<file path="src/rtl/weight_buffer_loader.sv">
// Write-side feeder for the CNN weight buffer: turns a valid/ready weight stream into
// single-cycle buffer writes per load job. Define WEIGHT_LOADER_CHECKSUM_EN to add the running checksum output.
module weight_buffer_loader #(
    parameter int DATA_W = 8,
    parameter int ADDR_W = 4
) (
    input  logic                       clk,
    input  logic                       reset,
    input  logic                       start,
    input  logic [ADDR_W-1:0]          base_addr,
    input  logic [ADDR_W:0]            length,
    input  logic                       abort,
    input  logic                       in_valid,
    input  logic [DATA_W-1:0]          in_data,
    output logic                       in_ready,
    output logic                       wrb,
    output logic [ADDR_W-1:0]          wrb_addr,
    output logic [DATA_W-1:0]          wrb_data,
    output logic                       busy,
`ifdef WEIGHT_LOADER_CHECKSUM_EN
    output logic                       done,
    output logic signed [DATA_W+3:0]   checksum
`else
    output logic                       done
`endif
);

    localparam logic [ADDR_W:0] DEPTH = {1'b1, {ADDR_W{1'b0}}};

    typedef enum logic [1:0] {
        IDLE,
        LOAD,
        DONE
    } state_t;

    state_t              state_q, state_d;
    logic [ADDR_W-1:0]   base_q, base_d;
    logic [ADDR_W:0]     len_q, len_d;
    logic [ADDR_W:0]     count_q, count_d;
    logic                wrb_q, wrb_d;
    logic [ADDR_W-1:0]   addr_q, addr_d;
    logic [DATA_W-1:0]   data_q, data_d;

    logic [ADDR_W:0]     len_clamped;
    logic                job_start;
    logic                accept;
    logic                last_word;

    assign len_clamped = (length > DEPTH) ? DEPTH : length;
    assign job_start   = (state_q == IDLE) && start && !abort;
    // A handshake coinciding with abort is dropped, so it never counts or writes.
    assign accept      = (state_q == LOAD) && in_valid && !abort;
    assign last_word   = (count_q == (len_q - 1'b1));

    always_comb begin
        state_d = state_q;
        base_d  = base_q;
        len_d   = len_q;
        count_d = count_q;
        wrb_d   = 1'b0;
        addr_d  = addr_q;
        data_d  = data_q;
        case (state_q)
            IDLE: begin
                if (job_start) begin
                    base_d  = base_addr;
                    len_d   = len_clamped;
                    count_d = '0;
                    state_d = (len_clamped == '0) ? DONE : LOAD;
                end
            end
            LOAD: begin
                if (abort) begin
                    state_d = IDLE;
                end else if (accept) begin
                    wrb_d   = 1'b1;
                    addr_d  = base_q + count_q[ADDR_W-1:0];
                    data_d  = in_data;
                    count_d = count_q + 1'b1;
                    if (last_word) begin
                        state_d = DONE;
                    end
                end
            end
            DONE: begin
                state_d = IDLE;
            end
            default: begin
                state_d = IDLE;
            end
        endcase
    end

    always_ff @(posedge clk or negedge reset) begin
        if (!reset) begin
            state_q <= IDLE;
            base_q  <= '0;
            len_q   <= '0;
            count_q <= '0;
            wrb_q   <= 1'b0;
            addr_q  <= '0;
            data_q  <= '0;
        end else begin
            state_q <= state_d;
            base_q  <= base_d;
            len_q   <= len_d;
            count_q <= count_d;
            wrb_q   <= wrb_d;
            addr_q  <= addr_d;
            data_q  <= data_d;
        end
    end

    assign in_ready = (state_q == LOAD);
    assign busy     = (state_q == LOAD);
    assign done     = (state_q == DONE);
    assign wrb      = wrb_q;
    assign wrb_addr = addr_q;
    assign wrb_data = data_q;

`ifdef WEIGHT_LOADER_CHECKSUM_EN
    logic signed [DATA_W+3:0] checksum_q, checksum_d;

    // The sum keeps its partial value on abort and is only cleared by a new job.
    always_comb begin
        checksum_d = checksum_q;
        if (job_start) begin
            checksum_d = '0;
        end else if (accept) begin
            checksum_d = checksum_q + {{4{in_data[DATA_W-1]}}, in_data};
        end
    end

    always_ff @(posedge clk or negedge reset) begin
        if (!reset) begin
            checksum_q <= '0;
        end else begin
            checksum_q <= checksum_d;
        end
    end

    assign checksum = checksum_q;
`endif

endmodule

</file>
<file path="config.mk">
export PLATFORM = ihp-sg13g2
export DESIGN_NAME = weight_buffer_loader
export DESIGN_NICKNAME = d
export VERILOG_FILES = /design/src/rtl/weight_buffer_loader.sv
export SDC_FILE = /design/constraint.sdc
export NUM_CORES = 1
export LEC_CHECK = 0
export BUFFER_PORTS_ARGS = -buffer_cell sg13g2_buf_1
export CORE_MARGIN = 20
export CORE_UTILIZATION = 50
export DETAILED_ROUTE_END_ITERATION = 8
export PLACE_DENSITY = 0.77
export REMOVE_ABC_BUFFERS = 1
export SETUP_SLACK_MARGIN = 0.02
export SKIP_CTS_REPAIR_TIMING = 1
export SLEW_MARGIN = 20
export SYNTH_ARGS = -nofsm -noshare
export SYNTH_HDL_FRONTEND = slang
export SYNTH_SLANG_ARGS = --single-unit
</file>
<file path="constraint.sdc">
create_clock -name clk -period 1.05 [get_ports clk]
set_input_delay 0.1575 -clock clk [delete_from_list [all_inputs] [get_ports clk]]
set_output_delay 0.1575 -clock clk [all_outputs]
set_load 0.05 [all_outputs]
</file>
# [After elaboration in Yosys (flattened, before gate mapping)]
# Index checks and enable logic that the tools add are counted.
[word_totals] register_bits=29 inputBits=22 out_inout_bits=16 wordCells=46
[op_classes] n_addsub=3 order_cmp=1 eq_ne=8 n_mux=14 bitwise=1 reduce_logical=12
[op_table] op="5-bit two-way mux" n=4
[op_table] op="2-bit two-way mux" n=5
[op_table] op="5-bit one-hot mux with 2 select lines" n=1
[op_table] op="3-bit by 2-bit inequality test with 1-bit output, second input constant" n=2
[op_table] op="3-bit AND reduction" n=2
[op_table] op="5-bit by 1-bit adder with 5-bit output, second input constant" n=1
[op_table] op="5-bit equality test" n=1
[op_table] op="5-bit > comparator, second input constant" n=1
[op_table] op="5-bit zero test" n=1
[op_table] op="5-bit by 1-bit subtractor with 5-bit output, second input constant" n=1
[op_table] op="4-bit adder" n=1
[op_table] op="1-bit logical AND" n=4
[op_table] op="2-bit inequality test, second input constant" n=2
[op_table] op="2-bit one-hot mux with 2 select lines" n=1
[op_table] op="4-bit AND reduction" n=1
[op_table] op="1-bit two-way mux" n=3
[op_table] op="2-bit by 1-bit equality test with 1-bit output, second input constant" n=1
[op_table] op="2-bit equality test, second input constant" n=1
[op_table] op="2-bit zero test" n=1
[op_table] op="2-bit by 1-bit inequality test with 1-bit output, second input constant" n=1
[op_table] op="2-bit AND reduction" n=1
[op_table] op="2-bit nonzero test" n=1
[op_table] op="1-bit zero test" n=1
[op_table] op="1-bit inverter" n=1

# [Longest topological paths before layout]
# Gate-level depths: netlist (run 1).
[depth] ltp_word=6 mapped_depth=7

# [Worst setup path before layout (run 1)]
# No wires, ideal clock.
[synth_timing] path_type="register to register" from="reg count_q[3]" to="reg state_q[0]" arrival_time_ns=0.863 required_time_ns=0.931 slack_ns=0.067 stages_incl_launch_ff=6 n_path_buf=0 period_less_slack_ns=0.983 path_cell_list="dfrbpq_1 > xnor2_1 > mux2_1 > o21ai_1 > nand4_1 > a21o_1"
[synth_via] elab_chain_cells=3
[synth_lines] element="from (decl)" line="39" text="logic [ADDR_W:0] count_q, count_d;"
[synth_lines] element="from (signal assigned)" line="107" text="count_q <= count_d;"
[synth_lines] element="5-bit equality test" line="53" text="assign last_word = (count_q == (len_q - 1'b1));"
[synth_lines] element="3-bit by 2-bit inequality test with 1-bit output (no source line)"
[synth_lines] element="3-bit AND reduction (no source line)"
[synth_lines] element="to (signal assigned)" line="104" text="state_q <= state_d;"
[synth_lines] element="to (decl)" line="36" text="state_t state_q, state_d;"
# No other way between the ends.
# A chain may end at the register's enable or synchronous reset.

# [Worst setup path in the final report (run 1)]
[layout_timing] from="reg len_q[0]" to="reg state_q[0]"
[layout_via] elab_chain_cells=4
[layout_lines] element="from (decl)" line="38" text="logic [ADDR_W:0] len_q, len_d;"
[layout_lines] element="from (signal assigned)" line="106" text="len_q <= len_d;"
[layout_lines] element="5-bit by 1-bit subtractor with 5-bit output" line="53"
[layout_lines] element="5-bit equality test" line="53"
[layout_lines] element="3-bit by 2-bit inequality test with 1-bit output (no source line)"
[layout_lines] element="3-bit AND reduction (no source line)"
# No other way between the ends.

==> impl_metrics.env, run 1 <==
export IMPL_run_status="finished clean"
export IMPL_nets=205
export IMPL_cp_max_fo=5
export IMPL_synth_cell_area_mm2=0.00255
export IMPL_drv_fanout=0
export IMPL_grt_max_degree=9
export IMPL_initial_core_util_pct=52.7
export IMPL_path_class="flop to flop"
export IMPL_htreeDepth=3
export IMPL_crit_arrival_ns=1.10
export IMPL_ios=38
export IMPL_clockRootBuffer="buf_4"
export IMPL_peakVddDrop_v=0.00607
export IMPL_r2r_start="len_q[0]"
export IMPL_max_slew_worst_pin_slew_ns=0.234
export IMPL_ys_seq_area_share_pct=55.8
export IMPL_r2r_end="state_q[0]"
export IMPL_syn_to_final_growth_pct=19.2
export IMPL_hold_start="base_addr[1]"
export IMPL_fillers=256
export IMPL_synthCells=121
export IMPL_synth_distinct_cells=28
export IMPL_clk_path_buf_depth=2
export IMPL_period_minus_slack_ns=0.999
export IMPL_fp_dieArea_mm2=0.0124
export IMPL_worstHoldPathCells=2
export IMPL_first_pass_iters=4
export IMPL_wire_per_inst_um=23.5
export IMPL_end_kind="flop"
export IMPL_cts_tree="done"
export IMPL_clock_fmax_mhz=1000
export IMPL_post_route_period_util_pct=95.1
export IMPL_drt_iter0_markers=68
export IMPL_r2r_slack_ns=0.05
export IMPL_synth_comb_area_leader="simple AND/OR/NAND/NOR gates"
export IMPL_synthXorXnorAreaFrac_pct=7.98
export IMPL_synthMuxAreaShare_pct=12.9
export IMPL_final_common_cell="buf_1"
export IMPL_wl_um=4330
export IMPL_drtAntennaViolNets=0
export IMPL_r2r_cells=5
export IMPL_cts_sinks=29
export IMPL_synthSimpleGateAreaFrac_pct=13.8
export IMPL_antenna_found_initial=0
export IMPL_powerDensity_mw_per_mm2=1110
export IMPL_post_synth_cell_area_avg_um2=21.0
export IMPL_register_area_mm2=0.00142
export IMPL_setup_slack_ns=0.0512
export IMPL_die_h_um=111
export IMPL_drv_cap=0
export IMPL_relSlewSlack_pct=90.7
export IMPL_fin_util_pct=62.8
export IMPL_io_buffers=37
export IMPL_maxSlewViolCount=0
export IMPL_hold_slack_ns=0.133
export IMPL_hold_path_endpoint="base_q[1]"
export IMPL_core_mm2=0.00483
export IMPL_ys_ff_latch=29
export IMPL_cp_start_kind="flop"
export IMPL_ys_warn_count=1
export IMPL_layout_common_cells="54 x buf_1, 27 x dfrbpq_1, 17 x mux2_1"
export IMPL_grt_pass1_vias=1022
export IMPL_multi_input_area_mm2=0.00103
export IMPL_cp_required_ns=1.15
export IMPL_layout_drive_gt1_share_pct=10.3
export IMPL_clk_latency_ns=0.21
export IMPL_grt_pass1_wl_um=6570
export IMPL_highest_layer="Metal4"
export IMPL_synth_compound_area_share_pct=5.77
export IMPL_vias=1017
export IMPL_clk_pin_slew_ns=0.04
export IMPL_row_count=18
export IMPL_dp_final_hpwl_um=3390
export IMPL_layoutNonFillerInstCount=184
export IMPL_wl_metal4_um=27
export IMPL_antenna_cells=0
export IMPL_cts_buffers_inserted=9
export IMPL_viasPerCell=5.53
export IMPL_hold_class="input pin to flop"
export IMPL_power_mw=3.36
export IMPL_die_w_um=111
export IMPL_final_hold_viol_count=0
export IMPL_place_ws_ns=0.0452
export IMPL_leakagePower_nw=128
export IMPL_metal2_length_um=2300
export IMPL_grt_ovfl_total=0
export IMPL_grt_util_all_layers_pct=5.07
export IMPL_setup_viol=0
export IMPL_routed_wl_metal3_um=2000
export IMPL_drc=0
export IMPL_nWellTaps=0
export IMPL_fin_skew_ns=0.00415
export IMPL_rsz0062_at_grt="yes"
export IMPL_place_inst=167
export IMPL_gp_congestion=0.542
-- flip-flops by register name, indices dropped and copies added (netlist names) --
| signal | cells |
|---|---|
| wrb_addr | 4 |
| state_q | 2 |
| wrb | 1 |
| base_q | 4 |
| wrb_data | 8 |
| len_q | 5 |
| count_q | 5 |
-- cell usage after synthesis (all sizes together) --
cell    count  area (um^2)
dfrbpq     29         1420
mux2       18          328
nand2       8         61.7
o21ai       8         72.6
xnor2       8          116
nor2        7         58.1
nor2b       7         63.5
xor2        6         87.1
inv         5         32.7
a21oi       4         36.3
buf         4         63.5
a21o        3         38.1
nand4       3         32.7
nand2b      2         23.6
nand3       2         18.1
nand3b      2         25.4
nor4        2         32.7
and2        1         9.07
and3        1         12.7
or3         1         12.7
-- final cells by class --
class	count	area share, %
sequential	29	46.9
multi-input combinational	83	33.9
timing repair buffer	55	13.2
clock buffer	9	4.31
inverter	5	1.08
clock inverter	3	0.538
-- where the power goes --
part | switching [mW] | internal [mW]
sequential | 0.111 | 1.85
clock | 0.261 | 0.321
combinational | 0.528 | 0.289
-- kinds of logic (layout without fill, tap and decap cells) --
kind of cell,count (synthesis),count (layout)
flops,29,29
mux,18,18
compound gates,15,15
xor+xnor,14,14
simple gates,36,36
buf+inv,9,72
-- worst max-delay path: stages, from the launching register on --
cell and delay, ns:
dfrbpq_1 0.21, or3_1 0.18, mux2_1 0.12, o21ai_1 0.09
nand4_1 0.14, a21o_1 0.15
-- routing by layer --
| metal | GRT usage [%] | vias up |
|---|---|---|
| Metal5 | 0 | - |
| Metal4 | 0 | 0 |
| Metal3 | 8.06 | 6 |
| Metal2 | 12.9 | 450 |
| Metal1 | - | 561 |
-- worst max-delay path by stage --
stage | endpoint | slack (ns) | start | depth (start not counted)
finish | state_q[0] | 0.05 | len_q[0] | 5
global route | count_q[4] | -0.005 | state_q[1] | 7
CTS | state_q[0] | 0.02 | len_q[0] | 5
detailed placement | state_q[0] | 0.05 | len_q[0] | 5
global placement | state_q[0] | 0.08 | len_q[0] | 5
floorplan | state_q[0] | -0.04 | state_q[0] | 3
-- through the flow --
| stage | instance area [um^2] | setup TNS, ns |
|---|---|---|
| after floorplan | 2480 | -0.360 |
| after CTS | 2990 | 0 |
| after global placement | 2850 | 0 |
| final | 3030 | 0 |
| after detailed placement | 2850 | 0 |
| after global routing | 3030 | -0.00646 |
(Power assumes the default switching activity.)
==> run 2, diff against run 1 <==
--- a/config.mk
+++ b/config.mk
@@ -11,7 +11,7 @@
 export DETAILED_ROUTE_END_ITERATION = 8
 export PLACE_DENSITY = 0.77
 export REMOVE_ABC_BUFFERS = 1
-export SETUP_SLACK_MARGIN = 0.02
+export SETUP_SLACK_MARGIN = 0.1
 export SKIP_CTS_REPAIR_TIMING = 1
 export SLEW_MARGIN = 20
 export SYNTH_ARGS = -nofsm -noshare
==> run 2 against run 1 <==
  * Clock skew barely moved
  * Sequential cell count did not move
  * Power rose by 0.25%
  * Critical endpoint unchanged
  * Largest cell class unchanged
==> impl_metrics.env, run 2 (same netlist as run 1, synthesis figures left out) <==
export IMPL_layoutNonFillerInstCount=184
export IMPL_largest_reg_flops=8
export IMPL_place_inst=167
export IMPL_nets=205
export IMPL_htreeDepth=3
export IMPL_cts_tree="done"
export IMPL_period_minus_slack_ns=1.00
export IMPL_syn_to_final_growth_pct=20.2
export IMPL_drv_fanout=0
export IMPL_grt_ovfl_total=0
export IMPL_grt_max_degree=9
export IMPL_maxSlewViolCount=0
export IMPL_grtUsagemetal2_pct=12.9
export IMPL_drt_iter0_markers=59
export IMPL_metal2_length_um=2310
export IMPL_crit_start="len_q[0]"
export IMPL_crit_arrival_ns=1.10
export IMPL_cp_required_ns=1.15
export IMPL_clk_path_buf_depth=2
export IMPL_post_route_period_util_pct=95.5
export IMPL_powerDensity_mw_per_mm2=1100
export IMPL_end_kind="flop"
export IMPL_gr_max_usage_layer="Metal2"
export IMPL_max_slew_worst_pin_slew_ns=0.241
export IMPL_clockRootBuffer="buf_4"
export IMPL_grt_pass1_vias=1022
export IMPL_relSlewSlack_pct=90.4
export IMPL_first_pass_iters=4
export IMPL_dp_final_hpwl_um=3390
export IMPL_path_class="flop to flop"
export IMPL_ios=38
export IMPL_fin_skew_ns=0.00369
export IMPL_place_ws_ns=0.0452
export IMPL_setup_slack_ns=0.0476
export IMPL_cp_start_kind="flop"
export IMPL_setup_viol=0
export IMPL_fin_setup_tns_ns=0
export IMPL_antenna_found_initial=0
export IMPL_placed_area_mm2=0.00285
export IMPL_drtAntennaViolNets=0
export IMPL_die_w_um=111
export IMPL_hold_start="base_addr[1]"
export IMPL_final_hold_viol_count=0
export IMPL_cts_sinks=29
export IMPL_hold_class="input pin to flop"
export IMPL_peakVddDrop_v=0.00593
export IMPL_routed_wl_metal3_um=1980
export IMPL_nWellTaps=0
export IMPL_io_buffers=37
export IMPL_fin_util_pct=63.3
export IMPL_max_stage_delay_ns=0.21
export IMPL_grtUsagemetal3_pct=8.06
export IMPL_grtUsagemetal4_pct=0
export IMPL_viasPerCell=5.42
export IMPL_layout_common_cells="49 x buf_1, 26 x dfrbpq_1, 17 x mux2_1"
export IMPL_final_common_cell="buf_1"
export IMPL_cts_buffers_inserted=9
export IMPL_r2r_start="len_q[0]"
export IMPL_path_cells="or3_1 > mux2_1 > o21ai_1 > nand4_1 > a21o_1"
export IMPL_core_mm2=0.00483
export IMPL_fillers=256
export IMPL_wire_per_inst_um=23.4
export IMPL_initial_core_util_pct=52.7
export IMPL_cp_slowest_cell="dfrbpq_1"
export IMPL_fp_dieArea_mm2=0.0124
export IMPL_rsz0062_at_grt="yes"
export IMPL_grt_pass1_wl_um=6570
export IMPL_drv_cap=0
export IMPL_postLayoutCellArea_mm2=0.00306
export IMPL_run_status="finished clean"
export IMPL_row_count=18
export IMPL_clk_latency_ns=0.21
export IMPL_clk_pin_slew_ns=0.04
export IMPL_grt_util_all_layers_pct=5.07
export IMPL_vias=998
export IMPL_die_h_um=111
export IMPL_gp_congestion=0.542
export IMPL_leakagePower_nw=126
export IMPL_drc=0
export IMPL_antenna_cells=0
export IMPL_layout_drive_gt1_share_pct=14.1
export IMPL_cp_max_fo=5
export IMPL_clock_fmax_mhz=998
export IMPL_wl_um=4310
export IMPL_wl_metal4_um=17
==> run 2: cell count changes in the layout (fill, tap and decap cells not counted) <==
cell	change
buf_4	+2
dfrbpq_2	+1
nand2_2	+1
nand2_1	-1
buf_2	+3
dfrbpq_1	-1
buf_1	-5
==> run 2: final timing paths <==
check                              end  slack (ns)  cells past startpoint
max in group asynchronous  wrb_data[3]        0.48                      2
min                          base_q[1]        0.13                      2
min in group asynchronous   state_q[0]        0.26                      1
max reg2reg                 state_q[0]        0.05                      5
min reg2reg                wrb_addr[3]        0.28                      2
max                         state_q[0]        0.05                      5
==> run 2: metrics by stage <==
step | hold WS, ns | total power [mW]
6_report | 0.133 | 3.37
5_1_grt | 0.114 | 3.50
4_1_cts | 0.124 | 3.38
3_5_place_dp | 0.275 | 2.79
3_3_place_gp | 0.269 | 2.76
2_1_floorplan | 0.255 | 2.56
==> run 2: layout make-up <==
class	instances	area (um^2)	share of cell area [%]
Clock inverter	3	16.3	0.534
Timing Repair Buffer	55	421	13.8
Clock buffer	9	131	4.27
Multi-Input combinational cell	83	1030	33.7
Inverter	5	32.7	1.07
Sequential cell	29	1430	46.6
==> run 2: where the power goes <==
| part | internal [mW] | switching [mW] |
|---|---|---|
| Clock | 0.321 | 0.259 |
| Sequential | 1.85 | 0.111 |
| Combinational | 0.296 | 0.529 |
==> run 2: critical path, delay by kind of cell, from the launching register on <==
| family | cells | cell delay [ns] |
|---|---|---|
| and+or+nand+nor | 2 | 0.32 |
| muxes | 1 | 0.12 |
| DFF | 1 | 0.21 |
| AOI/OAI and AO/OA | 2 | 0.24 |
==> run 2: layer usage <==
metal / vias to the layer above / part of all wire [%]
Metal4: 0 / 0.39
Metal3: 4 / 46
Metal2: 432 / 54
Metal5: - / 0
Metal1: 562 / -
==> run 3, diff against run 2 <==
--- a/config.mk
+++ b/config.mk
@@ -9,6 +9,7 @@
 export CORE_MARGIN = 20
 export CORE_UTILIZATION = 50
 export DETAILED_ROUTE_END_ITERATION = 8
+export GPL_TIMING_DRIVEN = 0
 export PLACE_DENSITY = 0.77
 export REMOVE_ABC_BUFFERS = 1
 export SETUP_SLACK_MARGIN = 0.1
==> run 3 against run 2 <==
  * Sequential power about the same
  * Non-clock buffer count increased by 14
  * The run now ends with negative setup slack unresolved
  * Cell count is 7.6% higher
  * Largest power group unchanged
==> impl_metrics.env, run 3 (same netlist as run 1, synthesis figures left out) <==
export IMPL_row_count=18
export IMPL_r2r_start="state_q[1]"
export IMPL_maxSlewViolCount=0
export IMPL_grt_max_degree=9
export IMPL_setup_slack_ns=-0.128
export IMPL_grt_pass1_vias=1059
export IMPL_gp_congestion=0.540
export IMPL_cts_buffers_inserted=9
export IMPL_layoutNonFillerInstCount=198
export IMPL_cts_sinks=29
export IMPL_antenna_found_initial=0
export IMPL_drt_iter0_markers=87
export IMPL_wire_per_inst_um=26.2
export IMPL_clock_fmax_mhz=849
export IMPL_fin_skew_ns=0.00386
export IMPL_cp_max_fo=7
export IMPL_antenna_cells=0
export IMPL_drc=0
export IMPL_r2r_end="count_q[4]"
export IMPL_relSlewSlack_pct=90.5
export IMPL_end_kind="flop"
export IMPL_fp_dieArea_mm2=0.0124
export IMPL_run_status="finished, violations left"
export IMPL_first_pass_iters=4
export IMPL_nets=219
export IMPL_intPower_mw=2.55
export IMPL_path_cells="nand2b_2 > nor2_2 > nand2_2 > buf_8 > inv_8 > buf_16 > buf_16 > nand4_1 > xor2_1 > nor2_2"
export IMPL_grt_ovfl_total=0
export IMPL_largest_reg_flops=8
export IMPL_die_h_um=111
export IMPL_final_common_cell="buf_1"
export IMPL_leakagePower_nw=120
export IMPL_comb_power_share_pct=26.8
export IMPL_htreeDepth=3
export IMPL_failed_checks="negative setup slack"
export IMPL_peakVddDrop_v=0.00648
export IMPL_setup_viol=10
export IMPL_clk_latency_ns=0.21
export IMPL_pwr_share_clk_pct=16.8
export IMPL_r2r_cells=10
export IMPL_crit_start="state_q[1]"
export IMPL_layout_common_cells="57 x buf_1, 22 x dfrbpq_1, 17 x mux2_1"
export IMPL_nWellTaps=0
export IMPL_hold_class="input pin to flop"
export IMPL_cpLargestDelayFamily="simple AND/OR/NAND/NOR gates"
export IMPL_drv_cap=0
export IMPL_final_hold_viol_count=0
export IMPL_layout_drive_gt1_share_pct=19.7
export IMPL_core_mm2=0.00483
export IMPL_p_sw_share_pct=27.3
export IMPL_critPathCapture="count_q[4]"
export IMPL_switchingPower_mw=0.957
export IMPL_die_w_um=111
export IMPL_crit_arrival_ns=1.27
export IMPL_cp_start_kind="flop"
export IMPL_post_route_period_util_pct=112
export IMPL_cts_tree="done"
export IMPL_period_minus_slack_ns=1.18
export IMPL_grt_util_all_layers_pct=5.13
export IMPL_io_buffers=37
export IMPL_wl_um=5180
export IMPL_r2r_slack_ns=-0.13
export IMPL_rsz0062_at_grt="yes"
export IMPL_viasPerCell=5.56
export IMPL_worst_path_stages=10
export IMPL_grt_pass1_wl_um=6800
export IMPL_clk_path_buf_depth=2
export IMPL_ios=38
export IMPL_drv_fanout=0
export IMPL_syn_to_final_growth_pct=33.5
export IMPL_worst_path_buf_inv=4
export IMPL_place_ws_ns=-0.550
export IMPL_drtAntennaViolNets=0
export IMPL_cp_required_ns=1.14
export IMPL_power_frac_seq_pct=56.4
export IMPL_clockRootBuffer="buf_4"
export IMPL_max_slew_worst_pin_slew_ns=0.238
export IMPL_place_inst=164
export IMPL_max_stage_delay_ns=0.19
export IMPL_power_mw=3.50
export IMPL_clk_pin_slew_ns=0.04
export IMPL_cp_slowest_cell="dfrbpq_2"
export IMPL_dp_final_hpwl_um=3460
export IMPL_vias=1100
export IMPL_initial_core_util_pct=52.7
export IMPL_powerDensity_mw_per_mm2=1030
export IMPL_path_class="flop to flop"
==> run 3: changes by cell type in the layout (fill, tap and decap cells not counted), sizes merged <==
cell	previous run	this run
buf	64	78
==> run 3: power by group through the flow <==
| stage | Combinational [mW] | Clock (mW) | Sequential (mW) |
|---|---|---|---|
| after floorplan | 0.317 | 0 | 2.25 |
| after global placement | 0.779 | 0 | 1.97 |
| after detailed placement | 0.817 | 0 | 1.97 |
| after CTS | 0.821 | 0.596 | 1.96 |
| after global routing | 0.997 | 0.644 | 1.99 |
| final | 0.938 | 0.589 | 1.98 |
==> run 3: how the worst min path moves through the flow <==
stage                 start  slack, ns  cells after the start     endpoint
6_report       base_addr[2]       0.13                      2    base_q[2]
5_1_grt          in_data[6]       0.12                      2  wrb_data[6]
4_1_cts            in_valid       0.13                      3   count_q[0]
3_5_place_dp    wrb_addr[2]       0.28                      2  wrb_addr[2]
3_3_place_gp    wrb_addr[2]       0.27                      2  wrb_addr[2]
2_1_floorplan         reset       0.25                      0    base_q[0]
==> run 3: layout make-up <==
cell class | instances | area [um^2]
fillers | 203 | 1440
inverters | 5 | 41.7
clock buffers | 9 | 131
repair buffers | 69 | 733
clock inverters | 3 | 16.3
flip-flops and latches | 29 | 1430
multi-input cells | 83 | 1040
==> run 3: worst reg2reg max path: cells and delay by family (launching register included) <==
kind / cells / stage delay, ns
AND/OR/NAND/NOR: 5 / 0.48
buffers and inverters: 4 / 0.24
flip-flops: 1 / 0.19
XOR/XNOR: 1 / 0.15
==> run 3: metrics by stage <==
step | TNS [ns] | instance area (um^2) | utilization, % | hold slack (ns)
after floorplan | -0.360 | 2480 | - | 0.255
after global placement | -3.66 | 2750 | 56.9 | 0.270
after detailed placement | -4.56 | 2820 | 58.4 | 0.276
after CTS | -4.46 | 2970 | 61.4 | 0.128
after global routing | -1.26 | 3400 | 70.3 | 0.121
final | -0.543 | 3400 | 70.3 | 0.132
==> run 3: metal layers <==
metal / global-route usage (%) / vias up / wire, um
Metal1: - / 588 / -
Metal2: 12.9 / 496 / 3040
Metal4: 0 / 0 / 84
Metal5: 0 / - / 0
Metal3: 8.21 / 16 / 2060
